`src/rtl/fetch_controller.sv`:
```
// Fetch-stage initiator: boots the PC from a two-word reset vector, then streams
// one- and two-word instructions from instruction memory with branch redirect and stall.
module fetch_controller #(
    parameter logic [31:0] RESET_VEC  = 32'h0000_0000,
    parameter logic [1:0]  IMM_PREFIX = 2'b11
) (
    input  logic        clk,
    input  logic        rst_n,
    output logic [31:0] mem_address,
    output logic        mem_read,
    output logic        mem_write,
    output logic        mem_CS,
    output logic [15:0] mem_writeData,
    input  logic [15:0] mem_readData,
    input  logic        stall,
    input  logic        branch_taken,
    input  logic [31:0] branch_target,
    output logic [15:0] instr,
    output logic [15:0] imm,
    output logic [31:0] pc_out,
    output logic        valid
);

    typedef enum logic [1:0] {VEC_LO, VEC_HI, FETCH, FETCH_IMM} state_t;

    state_t      state, state_nxt;
    logic [31:0] pc, pc_nxt;
    logic [15:0] instr_nxt, imm_nxt;
    logic [31:0] pc_out_nxt;
    logic        valid_nxt;

    // Strobes follow reset directly so they drop asynchronously with rst_n.
    assign mem_read      = rst_n;
    assign mem_CS        = rst_n;
    assign mem_write     = 1'b0;
    assign mem_writeData = 16'h0000;

    always_comb begin
        mem_address = pc;
        case (state)
            VEC_LO:  mem_address = RESET_VEC;
            VEC_HI:  mem_address = RESET_VEC + 32'd1;
            default: mem_address = pc;
        endcase
    end

    always_ff @(posedge clk or negedge rst_n) begin
        if (!rst_n) begin
            state  <= VEC_LO;
            pc     <= 32'h0;
            instr  <= 16'h0;
            imm    <= 16'h0;
            pc_out <= 32'h0;
            valid  <= 1'b0;
        end else begin
            state  <= state_nxt;
            pc     <= pc_nxt;
            instr  <= instr_nxt;
            imm    <= imm_nxt;
            pc_out <= pc_out_nxt;
            valid  <= valid_nxt;
        end
    end

    always_comb begin
        state_nxt  = state;
        pc_nxt     = pc;
        instr_nxt  = instr;
        imm_nxt    = imm;
        pc_out_nxt = pc_out;
        valid_nxt  = valid;
        case (state)
            VEC_LO: begin
                pc_nxt    = {pc[31:16], mem_readData};
                state_nxt = VEC_HI;
            end
            VEC_HI: begin
                pc_nxt    = {mem_readData, pc[15:0]};
                state_nxt = FETCH;
            end
            FETCH: begin
                if (branch_taken) begin
                    pc_nxt    = branch_target;
                    valid_nxt = 1'b0;
                    state_nxt = FETCH;
                end else if (!stall) begin
                    instr_nxt  = mem_readData;
                    pc_out_nxt = pc;
                    pc_nxt     = pc + 32'd1;
                    if (mem_readData[15:14] == IMM_PREFIX) begin
                        valid_nxt = 1'b0;
                        state_nxt = FETCH_IMM;
                    end else begin
                        valid_nxt = 1'b1;
                    end
                end
            end
            FETCH_IMM: begin
                // A redirect here drops the half-fetched two-word instruction.
                if (branch_taken) begin
                    pc_nxt    = branch_target;
                    valid_nxt = 1'b0;
                    state_nxt = FETCH;
                end else if (!stall) begin
                    imm_nxt   = mem_readData;
                    pc_nxt    = pc + 32'd1;
                    valid_nxt = 1'b1;
                    state_nxt = FETCH;
                end
            end
            default: state_nxt = VEC_LO;
        endcase
    end

endmodule

```
`config.mk`:
```
export PLATFORM = asap7
export DESIGN_NAME = fetch_controller
export DESIGN_NICKNAME = d
export VERILOG_FILES = /design/src/rtl/fetch_controller.sv
export SDC_FILE = /design/constraint.sdc
export NUM_CORES = 1
export LEC_CHECK = 0
export BUFFER_PORTS_ARGS = -buffer_cell BUFx2_ASAP7_75t_R
export CAP_MARGIN = 25
export CORE_UTILIZATION = 40
export CORNER = WC
export DETAILED_ROUTE_END_ITERATION = 8
export GPL_ROUTABILITY_DRIVEN = 0
export PLACE_DENSITY = 0.66
export REMOVE_ABC_BUFFERS = 1
export SLEW_MARGIN = 20
export SYNTH_ARGS = -nofsm -noshare
export SYNTH_HDL_FRONTEND = slang
export SYNTH_SLANG_ARGS = --single-unit
export TNS_END_PERCENT = 50
```
`constraint.sdc`:
```
# times in ps, capacitances in fF
create_clock -name clk -period 480 [get_ports clk]
set_input_delay 24 -clock clk [delete_from_list [all_inputs] [get_ports clk]]
set_output_delay 24 -clock clk [all_outputs]
set_load 10 [all_outputs]
```
`asap7_excerpts/config.mk`:
```
# From asap7/config.mk (excerpt)
# The design's config.mk overrides what is set with ?=.
export DONT_USE_CELLS          = *x1p*_ASAP7* *xp*_ASAP7*
export DONT_USE_CELLS          += SDF* ICG*
export IO_PLACER_H             ?= M4
export IO_PLACER_V             ?= M5
export MIN_ROUTING_LAYER       ?= M2
export MIN_CLK_ROUTING_LAYER   ?= M4
export MAX_ROUTING_LAYER       ?= M7
```
`asap7_excerpts/tech.lef`:
```
# From asap7/lef/asap7_tech_1x_201209.lef (excerpt)
LAYER M2
  TYPE ROUTING ;
  DIRECTION HORIZONTAL ;
  WIDTH 0.018 ;
  PITCH 0.045 0.036 ;
END M2
LAYER M3
  TYPE ROUTING ;
  DIRECTION VERTICAL ;
  PITCH 0.036 ;
  WIDTH 0.018 ;
END M3
LAYER M4
  TYPE ROUTING ;
  DIRECTION HORIZONTAL ;
  PITCH 0.048 ;
  WIDTH 0.024 ;
END M4
LAYER M5
  TYPE ROUTING ;
  DIRECTION VERTICAL ;
  PITCH 0.048 ;
  WIDTH 0.024 ;
END M5
LAYER M6
  TYPE ROUTING ;
  DIRECTION HORIZONTAL ;
  PITCH 0.064 ;
  WIDTH 0.032 ;
END M6
LAYER M7
  TYPE ROUTING ;
  DIRECTION VERTICAL ;
  PITCH 0.064 ;
  WIDTH 0.032 ;
  TYPE ROUTING ;
  DIRECTION VERTICAL ;
END M7
# From asap7/lef/asap7sc7p5t_28_R_1x_220121a.lef (excerpt)
SITE asap7sc7p5t
  CLASS CORE ;
  SIZE 0.054 BY 0.270 ;
END asap7sc7p5t
```
`asap7_excerpts/setRC.tcl`:
```
# From asap7/setRC.tcl (excerpt)
# kohm/um and fF/um, for estimates until the routed wires are extracted.
set_layer_rc -layer M2 -resistance 4.62311E-02 -capacitance 1.84542E-01
set_layer_rc -layer M3 -resistance 3.63251E-02 -capacitance 1.53955E-01
set_layer_rc -layer M4 -resistance 2.03083E-02 -capacitance 1.89434E-01
set_layer_rc -layer M5 -resistance 1.93005E-02 -capacitance 1.71593E-01
set_layer_rc -layer M6 -resistance 1.18619E-02 -capacitance 1.76146E-01
set_layer_rc -layer M7 -resistance 1.25311E-02 -capacitance 1.47030E-01
set_wire_rc -signal -resistance 3.23151E-02 -capacitance 1.73323E-01
set_wire_rc -clock -resistance 5.13971E-02 -capacitance 1.44549E-01
```
`asap7_excerpts/cells.lib`:
```
/* An excerpt, not the whole library; the values are those that the flow read. Cells: for some kinds
   of gate, the type with the most instances after synthesis (run 1). Some cells of the worst setup
   path after synthesis (run 1) are included. Delay tables are given for some arcs of that path. Of
   an arc's conditions, only those that set its delay on the path are kept. Further tables are
   examples, with their first few index points only. All files have the units and conditions of the
   first. Other cells, attributes and tables are omitted. */
/* asap7/lib/NLDM/asap7sc7p5t_INVBUF_RVT_SS_nldm_220122.lib.gz */
library (asap7sc7p5t_INVBUF_RVT_SS_nldm_211120) {
  delay_model : table_lookup;
  capacitive_load_unit (1,ff);
  leakage_power_unit : "1pW";
  time_unit : "1ps";
  voltage_unit : "1V";
  nom_temperature : 100;
  nom_voltage : 0.63;
  operating_conditions (PVT_0P63V_100C) {
    process : 1;
    temperature : 100;
    voltage : 0.63;
  }
  cell (BUFx2_ASAP7_75t_R) {
    area : 0.0729;
    leakage_power () {
      value : 1885.9;
    }
    pin (Y) {
      direction : output;
      function : "A";
    }
    pin (A) {
      direction : input;
      capacitance : 0.5065;
    }
  }
  cell (INVx1_ASAP7_75t_R) {
    area : 0.04374;
    leakage_power () {
      value : 707.158;
    }
    pin (Y) {
      direction : output;
      function : "!A";
    }
    pin (A) {
      direction : input;
      capacitance : 0.578766;
    }
  }
}
/* asap7/lib/NLDM/asap7sc7p5t_OA_RVT_SS_nldm_211120.lib.gz */
library (asap7sc7p5t_OA_RVT_SS_nldm_211120) {
  lu_table_template (delay_template_7x7_x1) {
    variable_1 : input_net_transition;
    variable_2 : total_output_net_capacitance;
  }
  power_lut_template (power_template_7x7_x1) {
    variable_1 : input_transition_time;
    variable_2 : total_output_net_capacitance;
  }
  cell (OA211x2_ASAP7_75t_R) {
    area : 0.11664;
    pin (Y) {
      direction : output;
      function : "(A1 * B * C) + (A2 * B * C)";
      timing () {
        related_pin : "B";
        timing_sense : positive_unate;
        timing_type : combinational;
        when : "(A1 * A2 * C)";
        cell_fall (delay_template_7x7_x1) {
          index_1 ("5, 10, 20, 40, 80, 160, 320");
          index_2 ("1.44, 2.88, 5.76, 11.52, 23.04, 46.08, 92.16");
          values ( \
            "52.6754, 58.8834, 68.6641, 84.8274, 114.046, 170.411, 282.341", \
            "54.3689, 60.5942, 70.3764, 86.6268, 115.854, 172.225, 284.156", \
            "57.5715, 63.7942, 73.5612, 89.8033, 119.07, 175.448, 287.356", \
            "64.5959, 70.8144, 80.6286, 96.8584, 126.142, 182.533, 294.458", \
            "79.7972, 85.8514, 95.6142, 111.83, 141.093, 197.478, 309.389", \
            "105.545, 112.206, 122.343, 138.857, 168.102, 224.511, 336.308", \
            "141.372, 148.87, 160.256, 177.742, 207.79, 264.297, 376.009" \
          );
        }
      }
    }
    pin (A1) {
      direction : input;
      capacitance : 0.452518;
    }
    pin (A2) {
      direction : input;
      capacitance : 0.481403;
    }
    pin (B) {
      direction : input;
      capacitance : 0.364942;
    }
    pin (C) {
      direction : input;
      capacitance : 0.375156;
    }
  }
  cell (OA21x2_ASAP7_75t_R) {
    area : 0.10206;
    leakage_power () {
      value : 2495.68;
    }
    pin (Y) {
      direction : output;
      function : "(A1 * B) + (A2 * B)";
      internal_power () {
        related_pin : "B";
        when : "(!A1 * A2)";
        rise_power (power_template_7x7_x1) {
          index_1 ("5, 10");
          index_2 ("1.44, 2.88, 5.76");
          values ( \
            "0.137654, 0.143701, 0.149335", \
            "0.135728, 0.141562, 0.147293" \
          );
        }
      }
    }
    pin (A1) {
      direction : input;
      capacitance : 0.513005;
    }
    pin (A2) {
      direction : input;
      capacitance : 0.542924;
    }
    pin (B) {
      direction : input;
      capacitance : 0.531608;
    }
  }
}
/* asap7/lib/NLDM/asap7sc7p5t_SEQ_RVT_SS_nldm_220123.lib */
library (asap7sc7p5t_SEQ_RVT_SS_nldm_220123) {
  lu_table_template (delay_template_7x7) {
    variable_1 : input_net_transition;
    variable_2 : total_output_net_capacitance;
  }
  power_lut_template (passive_power_template_7x1) {
    variable_1 : input_transition_time;
  }
  cell (DFFASRHQNx1_ASAP7_75t_R) {
    area : 0.37908;
    leakage_power () {
      value : 4004.39;
    }
    pin (QN) {
      direction : output;
      function : "IQN";
      timing () {
        related_pin : "CLK";
        timing_sense : non_unate;
        timing_type : rising_edge;
        cell_fall (delay_template_7x7) {
          index_1 ("5, 10, 20, 40, 80, 160, 320");
          index_2 ("0.72, 1.44, 2.88, 5.76, 11.52, 23.04, 46.08");
          values ( \
            "80.3453, 89.6984, 103.894, 124.444, 157.11, 215.258, 327.35", \
            "82.1774, 91.5516, 105.75, 126.286, 158.988, 217.08, 329.112", \
            "85.879, 95.2297, 109.433, 129.978, 162.66, 220.817, 332.963", \
            "92.7843, 102.134, 116.347, 136.878, 169.595, 227.733, 339.94", \
            "103.8, 113.186, 127.4, 147.952, 180.674, 238.76, 350.848", \
            "119.48, 128.851, 143.06, 163.615, 196.357, 254.443, 366.515", \
            "141.763, 151.05, 165.217, 185.76, 218.484, 276.574, 388.898" \
          );
        }
      }
    }
    pin (CLK) {
      direction : input;
      capacitance : 0.433982;
      internal_power () {
        when : "(!D * !RESETN * !SETN * !QN)";
        rise_power (passive_power_template_7x1) {
          index_1 ("5, 10");
          values ( \
            "0.212268, 0.210696" \
          );
        }
      }
    }
    pin (D) {
      direction : input;
      capacitance : 0.527811;
    }
    pin (RESETN) {
      direction : input;
      capacitance : 0.704025;
    }
    pin (SETN) {
      direction : input;
      capacitance : 1.02641;
    }
    ff (IQN,IQNN) {
      clear : "!SETN";
      clocked_on : "CLK";
      next_state : "!D";
      preset : "!RESETN";
    }
  }
}
/* asap7/lib/NLDM/asap7sc7p5t_SIMPLE_RVT_SS_nldm_211120.lib.gz */
library (asap7sc7p5t_SIMPLE_RVT_SS_nldm_211120) {
  lu_table_template (delay_template_7x7_x1) {
    variable_1 : input_net_transition;
    variable_2 : total_output_net_capacitance;
  }
  cell (OR3x2_ASAP7_75t_R) {
    area : 0.10206;
    pin (Y) {
      direction : output;
      function : "(A) + (B) + (C)";
      timing () {
        related_pin : "B";
        timing_sense : positive_unate;
        timing_type : combinational;
        cell_fall (delay_template_7x7_x1) {
          index_1 ("5, 10, 20, 40, 80, 160, 320");
          index_2 ("1.44, 2.88, 5.76, 11.52, 23.04, 46.08, 92.16");
          values ( \
            "53.0482, 59.4776, 69.5902, 86.3075, 115.956, 172.441, 284.269", \
            "54.2085, 60.6443, 70.8059, 87.5164, 117.149, 173.641, 285.449", \
            "56.3525, 62.7735, 72.9268, 89.6655, 119.319, 175.796, 287.619", \
            "60.5827, 67.0084, 77.1663, 93.875, 123.548, 180.038, 291.874", \
            "69.3493, 75.8327, 86.0612, 102.807, 132.52, 188.962, 300.766", \
            "82.1987, 88.9411, 99.6555, 116.986, 147.181, 203.794, 315.565", \
            "101.78, 109.084, 120.343, 138.316, 168.9, 226.076, 338.085" \
          );
        }
      }
    }
    pin (A) {
      direction : input;
      capacitance : 0.54974;
    }
    pin (B) {
      direction : input;
      capacitance : 0.50876;
    }
    pin (C) {
      direction : input;
      capacitance : 0.538296;
    }
  }
}
```
Cells and area after synthesis (run 1), for the excerpt's cell types
instances and area
  cell                           count  total area (um^2)
  DFFASRHQNx1                    99     37.529
  INVx1                          94     4.112
  BUFx2                          81     5.905
  OA21x2                         74     7.552
  OA211x2                        11     1.283
  OR3x2                          1      0.102
  types not in the excerpt (33)  337    33.928
  total                          697    90.411

Slew, load and delay along the worst setup path after synthesis (run 1)
OpenSTA, ideal clock, no wires.

launch
  kind = register to register
  clock arrival at the launching flip-flop = 0.0 ps

arc by arc
  cell         pins       edge in and out  input slew (ps)  load (fF)  arc delay (ps)  arrival at the output (ps)
  DFFASRHQNx1  CLK to QN  rise to fall     0.0              1.12       83.7            83.7
  BUFx6f       A to Y     fall to fall     40.5             6.11       39.6            123.2
  OR5x2        D to Y     fall to fall     18.2             2.23       92.8            216.0
  OR3x2        B to Y     fall to fall     37.4             3.63       69.1            285.1
  OR4x1        B to Y     fall to fall     34.5             2.46       72.7            357.8
  OR3x1        B to Y     fall to fall     40.8             0.36       47.4            405.1
  OA211x2      B to Y     fall to fall     16.4             1.12       55.0            460.2
  BUFx6f       A to Y     fall to fall     22.9             0.52       27.0            487.2

at the end point
  arrival = 487.2 ps
  data required time = 469.4 ps
  slack = -17.8 ps

==> results of run 1 <==
-- synthesized netlist by cell type, types with 6 or more instances --
library cell | instances | area share (%)
AND2x2 | 28 | 2.7
AND3x1 | 12 | 1.2
AO21x1 | 44 | 4.3
AO221x1 | 7 | 1.1
AO32x1 | 10 | 1.3
AOI21x1 | 11 | 1.4
BUFx2 | 81 | 6.5
DFFASRHQNx1 | 99 | 42
INVx1 | 94 | 4.5
NAND2x1 | 64 | 6.2
NOR2x1 | 47 | 4.5
OA211x2 | 11 | 1.4
OA21x2 | 74 | 8.4
OAI21x1 | 9 | 1.2
OR2x2 | 8 | 0.77
OR3x1 | 29 | 2.8
OR4x1 | 14 | 1.6
OR4x2 | 6 | 0.77
OR5x1 | 8 | 1.0
-- registers in the layout, summed over array words and instances, names as in the netlist --
| signal | cells |
|---|---|
| pc | 32 |
| pc_out | 32 |
| imm | 16 |
| instr | 16 |
| state | 2 |
| valid | 1 |
-- cell families (layout without fill, tap and decap cells) --
group | Yosys count | after routing | share of synthesized area [%]
XOR/XNOR | 6 | 6 | 1.064
flip-flops | 99 | 99 | 41.51
other | 2 | 116 | 0.09676
buffers and inverters | 181 | 382 | 11.95
AO/OA/AOI/OAI | 183 | 183 | 22.37
AND/OR/NAND/NOR | 226 | 226 | 23.01
-- power by group through the flow --
stage / combinational [mW] / sequential (mW) / clock (mW)
6_report: 0.331 / 0.226 / 0.102
5_1_grt: 0.343 / 0.228 / 0.108
4_1_cts: 0.331 / 0.226 / 0.103
3_5_place_dp: 0.323 / 0.231 / 0
3_3_place_gp: 0.323 / 0.231 / 0
2_1_floorplan: 0.237 / 0.241 / 0
-- cell type report --
cell class | count | area (sq um)
Clock buffer | 11 | 1.196
Clock inverter | 4 | 0.3062
Fill cell | 1321 | 108.0
Inverter | 94 | 4.112
Multi-Input combinational cell | 415 | 42.01
Sequential cell | 99 | 37.53
Tap cell | 110 | 3.208
Tie cell | 116 | 5.074
Timing Repair Buffer | 273 | 20.69
-- layer usage --
metal / vias up / track usage, % / wire length (um)
M1: 2789 / - / -
M7: - / 0 / 0
M3: 539 / 19.61 / 1124
M2: 4099 / 23.67 / 891
M5: 0 / 2.582 / 78
M6: 0 / 0 / 0
M4: 96 / 3.274 / 302
-- through the flow --
step	hold WS (ps)	setup TNS [ps]	power [mW]	setup slack (ps)	area [sq um]
floorplan	-4.248	-42143	0.4776	-505.7	88.70
global placement	69.42	0	0.5533	28.66	107.5
detailed placement	69.77	0	0.5543	24.77	107.5
CTS	0.03243	0	0.6605	9.972	113.5
global route	0.1934	0	0.6795	1.102	114.1
finish	4.732	0	0.6592	10.50	114.1
-- critical path, cell delays in order, from the launching register on --
cell and delay, ps:
DFFASRHQNx1 103, OR5x2 100, OR3x2 77, OR4x1 79, OR3x1 50, OA211x2 54
-- path summary, 6_finish.rpt --
| check | startpoint | endpoint | slack (ps) | cells past startpoint |
|---|---|---|---|---|
| max | pc[10] | pc[31] | 11 | 5 |
| min | branch_target[1] | pc[1] | 5 | 5 |
| max reg2reg | pc[10] | pc[31] | 11 | 5 |
| min reg2reg | pc[30] | pc[30] | 100 | 1 |
| max in group asynchronous | rst_n | pc_out[6] | 336 | 6 |
| min in group asynchronous | rst_n | instr[9] | 10 | 4 |
-- repair_timing --
item,CTS,global route
endpoints found under the hold margin,100,3
endpoints found under the setup margin,12,1
setup buffers,1,0
cloned,1,0
hold buffers,58,3
==> impl_metrics.py, run 1 <==
metrics = {
    "synthesis": {
        "syn_avg_cell_area_sq_um": 0.1297,
        "ys.flop_type": "DFFASRHQNx1",
        "ys_seq_elements": 99,
        "synth.yosys.seq_area_share_pct": 41.51,
        "synthCells": 697,
        "async_reset_ff_share_pct": 100.0,
        "synth_cell_type_count": 39,
        "ys_warn_count": 1,
        "syn_area_sq_um": 90.41,
    },
    "flow_run": {
        "maxCapViolCount": 0,
    },
    "pwr": {
        "cellPowerDensity_mw_per_mm2": 5776,
        "p_sw_mw": 0.3057,
        "combPwrFrac_pct": 50.2,
        "p_seq_share_pct": 34.3,
        "power.share.clock_pct": 15.4,
        "sw_frac_of_total_pct": 46.37,
        "peakVddDrop_uv": 1787,
        "power_leakage_nw": 1057,
        "internal_power_mw": 0.3525,
    },
    "hold_path": {
        "hold_path.class": "input pin to flip-flop",
    },
    "routing": {
        "via_per_inst": 6.705,
        "wl_per_cell_um": 2.135,
        "drt-pass1-iter-count": 4,
        "drc": 0,
        "drt_iter0_markers": 152,
        "vias": 7523,
        "routed_wl_um": 2396,
        "postRouteAntennaNets": 0,
    },
    "global_route": {
        "grt_first_pass_wirelength_um": 3598,
        "grt_max_degree": 48,
        "grt_pass1_vias": 6870,
        "overflow": 0,
        "grt_usage_pct": 10.00,
    },
    "sta": {
        "skew_ps": 6.789,
        "worst_pin_slew_ps": 170.1,
        "fmax_ghz": 2.130,
        "maxSlewHeadroom_pct": 46.86,
        "rsz0062_at_grt": "false",
        "finalCritPeriodShare_pct": 97.81,
        "drv_slew": 0,
        "finalSetupViolCount": 0,
        "period_needed_ps": 469.5,
        "hold_viol_final": 0,
    },
    "cells_and_area": {
        "area_growth_pct": 26.22,
        "nNetsFinal": 1060,
        "drive_gt1_share_pct": 42.39,
        "final_common_cell": "BUFx2",
        "diodes": 0,
        "stdcell_count": 1122,
        "final_cell_mix": "259 x BUFx2, 99 x DFFASRHQNx1, 99 x TIEHIx1",
        "final_core_util_pct": 51.38,
    },
    "clock_network": {
        "clockBufferDepth": 2,
        "root_buffer": "BUFx4",
        "numCtsBuffers": 9,
        "path_clk_slew_ps": 45,
        "htreeDepth": 3,
        "cts.sinks": 99,
        "clk_latency_ps": 97,
        "tritoncts": "built",
    },
    "placed_design": {
        "hpwlAfterDp_um": 1780,
        "io_buffers": 150,
        "place_inst": 1042,
    },
    "setup_path": {
        "crit_required_ps": 571,
        "critPathKind": "flip-flop to flip-flop",
        "cp-start-kind": "flip-flop",
        "critPathArrivalTime_ps": 560,
        "crit_fanout": 7,
        "end_kind": "flip-flop",
    },
    "floorplanning": {
        "rows": 55,
        "start_util_pct": 40.70,
        "io_pins": 168,
        "core_area_sq_um": 222.1,
        "die_w_um": 17.03,
        "die_h_um": 17.03,
        "fp.dieArea_sq_um": 290.2,
    },
    "status": {
        "status": "finished clean",
    },
}
(Power assumes the default switching activity.)
==> inputs of run 2 (changes only) <==
--- a/config.mk
+++ b/config.mk
@@ -7,12 +7,14 @@
 export LEC_CHECK = 0
 export BUFFER_PORTS_ARGS = -buffer_cell BUFx2_ASAP7_75t_R
 export CAP_MARGIN = 25
+export CORE_ASPECT_RATIO = 1.2
 export CORE_UTILIZATION = 40
 export CORNER = WC
 export DETAILED_ROUTE_END_ITERATION = 8
 export GPL_ROUTABILITY_DRIVEN = 0
 export PLACE_DENSITY = 0.66
 export REMOVE_ABC_BUFFERS = 1
+export SKIP_CTS_REPAIR_TIMING = 1
 export SLEW_MARGIN = 20
 export SYNTH_ARGS = -nofsm -noshare
 export SYNTH_HDL_FRONTEND = slang
==> run 2 against run 1 <==
Net effect:
- clock power is 4% higher
- cell area grew 0.33%
- utilization up 0.36 points
- global-route usage fell by 0.31 points
- register-to-register slack better by 2 ps
- setup slack better by 1.7 ps
- sequential power is essentially flat
- largest cell class unchanged
- non-clock buffer count is 2 lower
- critical endpoint is now pc[7]
- cell count increased by 0.62%
- critical path depth increased by 1
==> impl_metrics.py, run 2 (synthesized netlist as in run 1, its figures left out) <==
metrics = {
    "floorplanning": {
        "die_h_um": 18.47,
        "fp.dieArea_sq_um": 290.4,
        "die_w_um": 15.72,
        "core_area_sq_um": 221.3,
        "io_pins": 168,
        "rows": 60,
        "start_util_pct": 40.85,
    },
    "pwr": {
        "cellPowerDensity_mw_per_mm2": 5800,
        "combPwrFrac_pct": 50.0,
        "p_total_mw": 0.6641,
        "power.share.clock_pct": 16.0,
        "sw_frac_of_total_pct": 45.81,
        "peakVddDrop_uv": 1631,
        "p_sw_mw": 0.3042,
        "p_seq_share_pct": 34.0,
        "power_leakage_nw": 1058,
        "internal_power_mw": 0.3588,
    },
    "setup_path": {
        "crit_fanout": 4,
        "critPathKind": "flip-flop to flip-flop",
        "end_kind": "flip-flop",
        "cp_slowest_cell": "DFFASRHQNx1",
        "cp-start-kind": "flip-flop",
        "crit_required_ps": 551,
        "worst-path-buf-inv": 1,
        "cp_slowest_stage_delay_ps": 117,
        "critPathTopFamily": "simple AND/OR/NAND/NOR gates",
        "crit_path_cell_trace": "OR5x1 > OR3x1 > XNOR2x2 > OA211x2 > AOI221x1 > BUFx2",
        "critPathArrivalTime_ps": 539,
    },
    "routing": {
        "wl_per_cell_um": 2.129,
        "wl_m3_um": 1204,
        "wl_m2_um": 848,
        "drc": 0,
        "vias": 7501,
        "postRouteAntennaNets": 0,
        "drt-pass1-iter-count": 4,
        "drt_iter0_markers": 169,
        "routed_wl_um": 2404,
        "wl_m4_um": 248,
        "via_per_inst": 6.644,
    },
    "clock_network": {
        "clk_latency_ps": 98,
        "cts.sinks": 99,
        "numCtsBuffers": 9,
        "path_clk_slew_ps": 40,
        "root_buffer": "BUFx4",
        "tritoncts": "built",
        "htreeDepth": 3,
        "clockBufferDepth": 2,
    },
    "hold_path": {
        "hold_path.class": "input pin to flip-flop",
    },
    "placed_design": {
        "hpwlAfterDp_um": 1793,
        "io_buffers": 150,
        "dp_worst_setup_slack_ps": 23.29,
        "placed_area_sq_um": 107.6,
        "place_inst": 1051,
    },
    "sta": {
        "worst_pin_slew_ps": 178.7,
        "drv_slew": 0,
        "maxSlewHeadroom_pct": 44.15,
        "hold_viol_final": 0,
        "finalSetupViolCount": 0,
        "fin_hold_ws_ps": 4.116,
        "rsz0062_at_grt": "false",
        "tns_ps": 0,
        "period_needed_ps": 467.8,
        "finalCritPeriodShare_pct": 97.45,
        "skew_ps": 7.558,
        "fmax_ghz": 2.138,
        "setup_ws_ps": 12.24,
    },
    "global_route": {
        "grt_max_degree": 74,
        "overflow": 0,
        "grt_usage_pct": 9.690,
        "grt_pass1_vias": 6532,
        "grt_first_pass_wirelength_um": 3512,
    },
    "status": {
        "status": "finished clean",
    },
    "cells_and_area": {
        "stdcell_count": 1129,
        "nNetsFinal": 1058,
        "top_regs": "pc (32), pc_out (32)",
        "area_growth_pct": 26.64,
        "final_area_sq_um": 114.5,
        "final_core_util_pct": 51.73,
        "final_common_cell": "BUFx2",
        "final_cell_mix": "260 x BUFx2, 99 x DFFASRHQNx1, 99 x TIEHIx1",
        "diodes": 0,
        "drive_gt1_share_pct": 42.22,
    },
    "flow_run": {
        "maxCapViolCount": 0,
    },
}
## run 2: cell types whose count changed in the layout (fill, tap and decap cells not counted)
| cell | change |
|---|---|
| BUFx6f | -2 |
| BUFx4f | -1 |
| BUFx16f | +2 |
| INVx3 | -3 |
| BUFx2 | +1 |
## run 2: final timing paths
path / from / to / slack (ps) / cells after the start
setup / recovery: pc[4] / pc[7] / 12 / 6
hold / removal: branch_target[20] / pc[20] / 4 / 4
max in group asynchronous: rst_n / pc[25] / 323 / 7
hold reg to reg: instr[10] / instr[10] / 102 / 2
min in group asynchronous: rst_n / pc_out[0] / 23 / 5
setup reg to reg: pc[4] / pc[7] / 12 / 6
## run 2: routing by layer
layer,GRT usage (%),share of wire (%),vias to the layer above
M5,3.604,4.3,0
M3,20.04,50,555
M2,20.90,35,4051
M7,0,0,-
M1,-,-,2784
M6,0,0,0
M4,2.946,10,111
## run 2: power groups by stage
stage / Clock [mW] / Sequential [mW] / Combinational, mW
3_5_place_dp: 0 / 0.231 / 0.323
5_1_grt: 0.114 / 0.227 / 0.343
6_report: 0.106 / 0.226 / 0.332
4_1_cts: 0.109 / 0.226 / 0.324
2_1_floorplan: 0 / 0.241 / 0.237
3_3_place_gp: 0 / 0.230 / 0.322
## run 2: tightest hold or removal path, delay by kind of cell
kind | cells | cell delay [ps]
buf+inv | 1 | 24
simple gates | 1 | 20
compound gates | 2 | 59
## run 2: area by class of cell
| type | count | area, sq um |
|---|---|---|
| tie cells | 116 | 5.074 |
| inverters | 94 | 4.112 |
| multi-input cells | 415 | 42.01 |
| repair buffers | 271 | 20.72 |
| well taps | 120 | 3.499 |
| clock buffers | 13 | 1.473 |
| fillers | 1275 | 106.8 |
| clock inverters | 1 | 0.08748 |
| flip-flops and latches | 99 | 37.53 |
==> inputs of run 3 (changes only) <==
--- a/config.mk
+++ b/config.mk
@@ -5,14 +5,14 @@
 export SDC_FILE = /design/constraint.sdc
 export NUM_CORES = 1
 export LEC_CHECK = 0
+export ABC_AREA = 1
 export BUFFER_PORTS_ARGS = -buffer_cell BUFx2_ASAP7_75t_R
 export CAP_MARGIN = 25
 export CORE_ASPECT_RATIO = 1.2
-export CORE_UTILIZATION = 40
+export CORE_UTILIZATION = 31
 export CORNER = WC
 export DETAILED_ROUTE_END_ITERATION = 8
 export GPL_ROUTABILITY_DRIVEN = 0
-export PLACE_DENSITY = 0.66
 export REMOVE_ABC_BUFFERS = 1
 export SKIP_CTS_REPAIR_TIMING = 1
 export SLEW_MARGIN = 20
==> run 3 against run 2 <==
Net effect:
- wire length increased by 5.9%
- critical path type is now flip-flop to output pin
- clock power up 6%
- cell area up 7.1%
- sequential power grew 8.8%
- global-route usage is 1.9 points lower
- via count about the same
- utilization fell by 11 points
- area after synthesis up 5.3%
- power rose by 9.9%
- first-iteration DRC count decreased by 33%
- die area is 31% higher
==> impl_metrics.py, run 3 <==
metrics = {
    "status": {
        "status": "finished clean",
    },
    "synthesis": {
        "ys_warn_count": 1,
        "ys.flop_type": "DFFASRHQNx1",
        "syn_area_sq_um": 95.18,
        "synth_cell_type_count": 34,
        "synthTopCellsByCount": "134 x NOR2x1, 111 x INVx1, 99 x DFFASRHQNx1, 98 x AO21x1, 50 x NAND2x1",
        "async_reset_ff_share_pct": 100.0,
        "yosysMostFrequentCell": "NOR2x1",
        "synth_top_area_share_pct": 39.43,
        "synthCells": 757,
        "ys_seq_elements": 99,
        "synthTopCellsByArea": "DFFASRHQNx1 39%, NOR2x1 12%, AO21x1 9.0%, INVx1 5.1%, NAND2x1 4.6%",
        "syn_avg_cell_area_sq_um": 0.1257,
        "yosysTopAreaCell": "DFFASRHQNx1",
        "synth.yosys.seq_area_share_pct": 39.43,
    },
    "sta": {
        "worst_pin_slew_ps": 196.0,
        "fmax_ghz": 2.149,
        "maxSlewHeadroom_pct": 38.75,
        "finalCritPeriodShare_pct": 96.95,
        "period_needed_ps": 465.4,
        "hold_viol_final": 0,
        "drv_slew": 0,
        "finalSetupViolCount": 0,
        "skew_ps": 8.491,
        "fin_hold_ws_ps": 6.896,
        "rsz0062_at_grt": "true",
    },
    "clock_network": {
        "clockBufferDepth": 2,
        "numCtsBuffers": 9,
        "root_buffer": "BUFx4",
        "cts.sinks": 99,
        "htreeDepth": 3,
        "tritoncts": "built",
        "path_clk_slew_ps": 47,
        "clk_latency_ps": 103,
    },
    "setup_path": {
        "end_kind": "output pin",
        "critPathArrivalTime_ps": 441,
        "crit_fanout": 26,
        "cp-start-kind": "flip-flop",
        "crit_path_cell_trace": "INVx4 > BUFx12f > NOR2x2 > BUFx6f > AO21x1 > BUFx6f",
        "critPathKind": "flip-flop to output pin",
        "crit_required_ps": 456,
        "cp_slowest_cell": "DFFASRHQNx1",
        "worst-path-buf-inv": 4,
        "critPathTopFamily": "buffers and inverters",
        "cp_slowest_stage_delay_ps": 121,
        "cp_common_cell": "BUFx6f",
    },
    "floorplanning": {
        "rows": 70,
        "io_pins": 168,
        "core_area_sq_um": 301.1,
        "start_util_pct": 31.61,
        "fp.dieArea_sq_um": 381.4,
        "die_w_um": 18.00,
        "die_h_um": 21.19,
    },
    "pwr": {
        "p_total_mw": 0.7297,
        "peakVddDrop_uv": 1577,
        "power_leakage_nw": 1178,
        "cellPowerDensity_mw_per_mm2": 5953,
    },
    "global_route": {
        "grt_max_degree": 61,
        "grt_usage_pct": 7.749,
        "grt_pass1_vias": 6623,
        "grt_first_pass_wirelength_um": 3676,
        "overflow": 0,
    },
    "routing": {
        "drt_iter0_markers": 114,
        "drc": 0,
        "drt-pass1-iter-count": 3,
        "wl_per_cell_um": 2.038,
        "postRouteAntennaNets": 0,
        "vias": 7495,
        "routed_wl_um": 2545,
        "via_per_inst": 6.001,
    },
    "cells_and_area": {
        "final_cell_mix": "271 x BUFx2, 133 x NOR2x1, 111 x INVx1",
        "top_regs": "pc (32), pc_out (32)",
        "final_area_sq_um": 122.6,
        "drive_gt1_share_pct": 37.24,
        "n_fill_cell": 1642,
        "final_core_util_pct": 40.72,
        "stdcell_count": 1249,
        "area_growth_pct": 28.80,
        "nNetsFinal": 1156,
        "diodes": 0,
        "final_common_cell": "BUFx2",
    },
    "placed_design": {
        "hpwlAfterDp_um": 1914,
        "io_buffers": 150,
        "place_inst": 1125,
        "placed_area_sq_um": 112.6,
    },
    "flow_run": {
        "maxCapViolCount": 0,
    },
    "hold_path": {
        "hold_path.class": "input pin to flip-flop",
    },
}
## run 3: changes by cell type in the layout (fill, tap and decap cells not counted), sizes merged, moves of 19 or more
| cell | previous run | this run |
|---|---|---|
| INV | 95 | 120 |
| OAI21 | 9 | 33 |
| OA21 | 74 | 33 |
| AND2 | 28 | 47 |
| OR3 | 30 | 1 |
| NOR2 | 47 | 140 |
| OR4 | 20 | 0 |
| AO21 | 44 | 98 |
| AOI21 | 11 | 33 |
## run 3: path summary, 6_finish.rpt
check                                startpoint        endpoint  slack, ps  depth (start not counted)
worst max-delay path                   state[1]  mem_address[0]         15                          6
worst min-delay path            mem_readData[8]        instr[8]          7                          4
worst max register to register            pc[5]          pc[21]         27                          9
worst min register to register            valid           valid        102                          2
max in group asynchronous                 rst_n         imm[14]        368                          5
min in group asynchronous                 rst_n         imm[10]         12                          5
## run 3: cell type report
cell class	count	area, sq um	share of cell area [%]
Clock buffer	10	1.123	0.9158
Clock inverter	6	0.5832	0.4757
Inverter	114	5.074	4.139
Multi-Input combinational cell	475	46.98	38.32
Sequential cell	99	37.53	30.61
Tap cell	140	4.082	3.330
Tie cell	116	5.074	4.139
Timing Repair Buffer	289	22.15	18.07
## run 3: layer usage
metal / global-route usage (%) / wire length [um] / vias up
M3: 15.37 / 1294 / 385
M2: 17.06 / 947 / 4093
M4: 2.913 / 206 / 110
M7: 0 / 0 / -
M6: 0 / 0 / 0
M1: - / - / 2907
M5: 2.635 / 96 / 0
## run 3: power breakdown
part           leakage, nW  total, mW  internal (mW)  switching [mW]
logic                  900      0.371          0.120           0.250
clock network         29.0      0.112         0.0397          0.0727
registers              250      0.246          0.213          0.0332
total                 1180      0.730          0.373           0.356
## run 3: logic make-up (layout without fill, tap and decap cells)
group | count (synthesis) | in the layout | share of synthesized area [%]
AO/OA/AOI/OAI | 211 | 211 | 22.67
AND/OR/NAND/NOR | 251 | 251 | 24.42
XOR/XNOR | 13 | 13 | 2.206
flip-flops | 99 | 99 | 39.43
buffers and inverters | 181 | 419 | 11.18
other | 2 | 116 | 0.09191
## run 3: per-stage QoR
stage                     setup WS [ps]  setup TNS [ps]
after floorplan                  -324.7          -26015
after global placement            52.34               0
after detailed placement          49.26               0
after CTS                        -67.22          -67.22
after global routing             -5.860          -5.860
final                             14.65               0
## run 3: worst min-delay path, delay by kind of cell
family,cells,cell delay [ps]
buffers and inverters,3,83
AOI/OAI and AO/OA,1,31
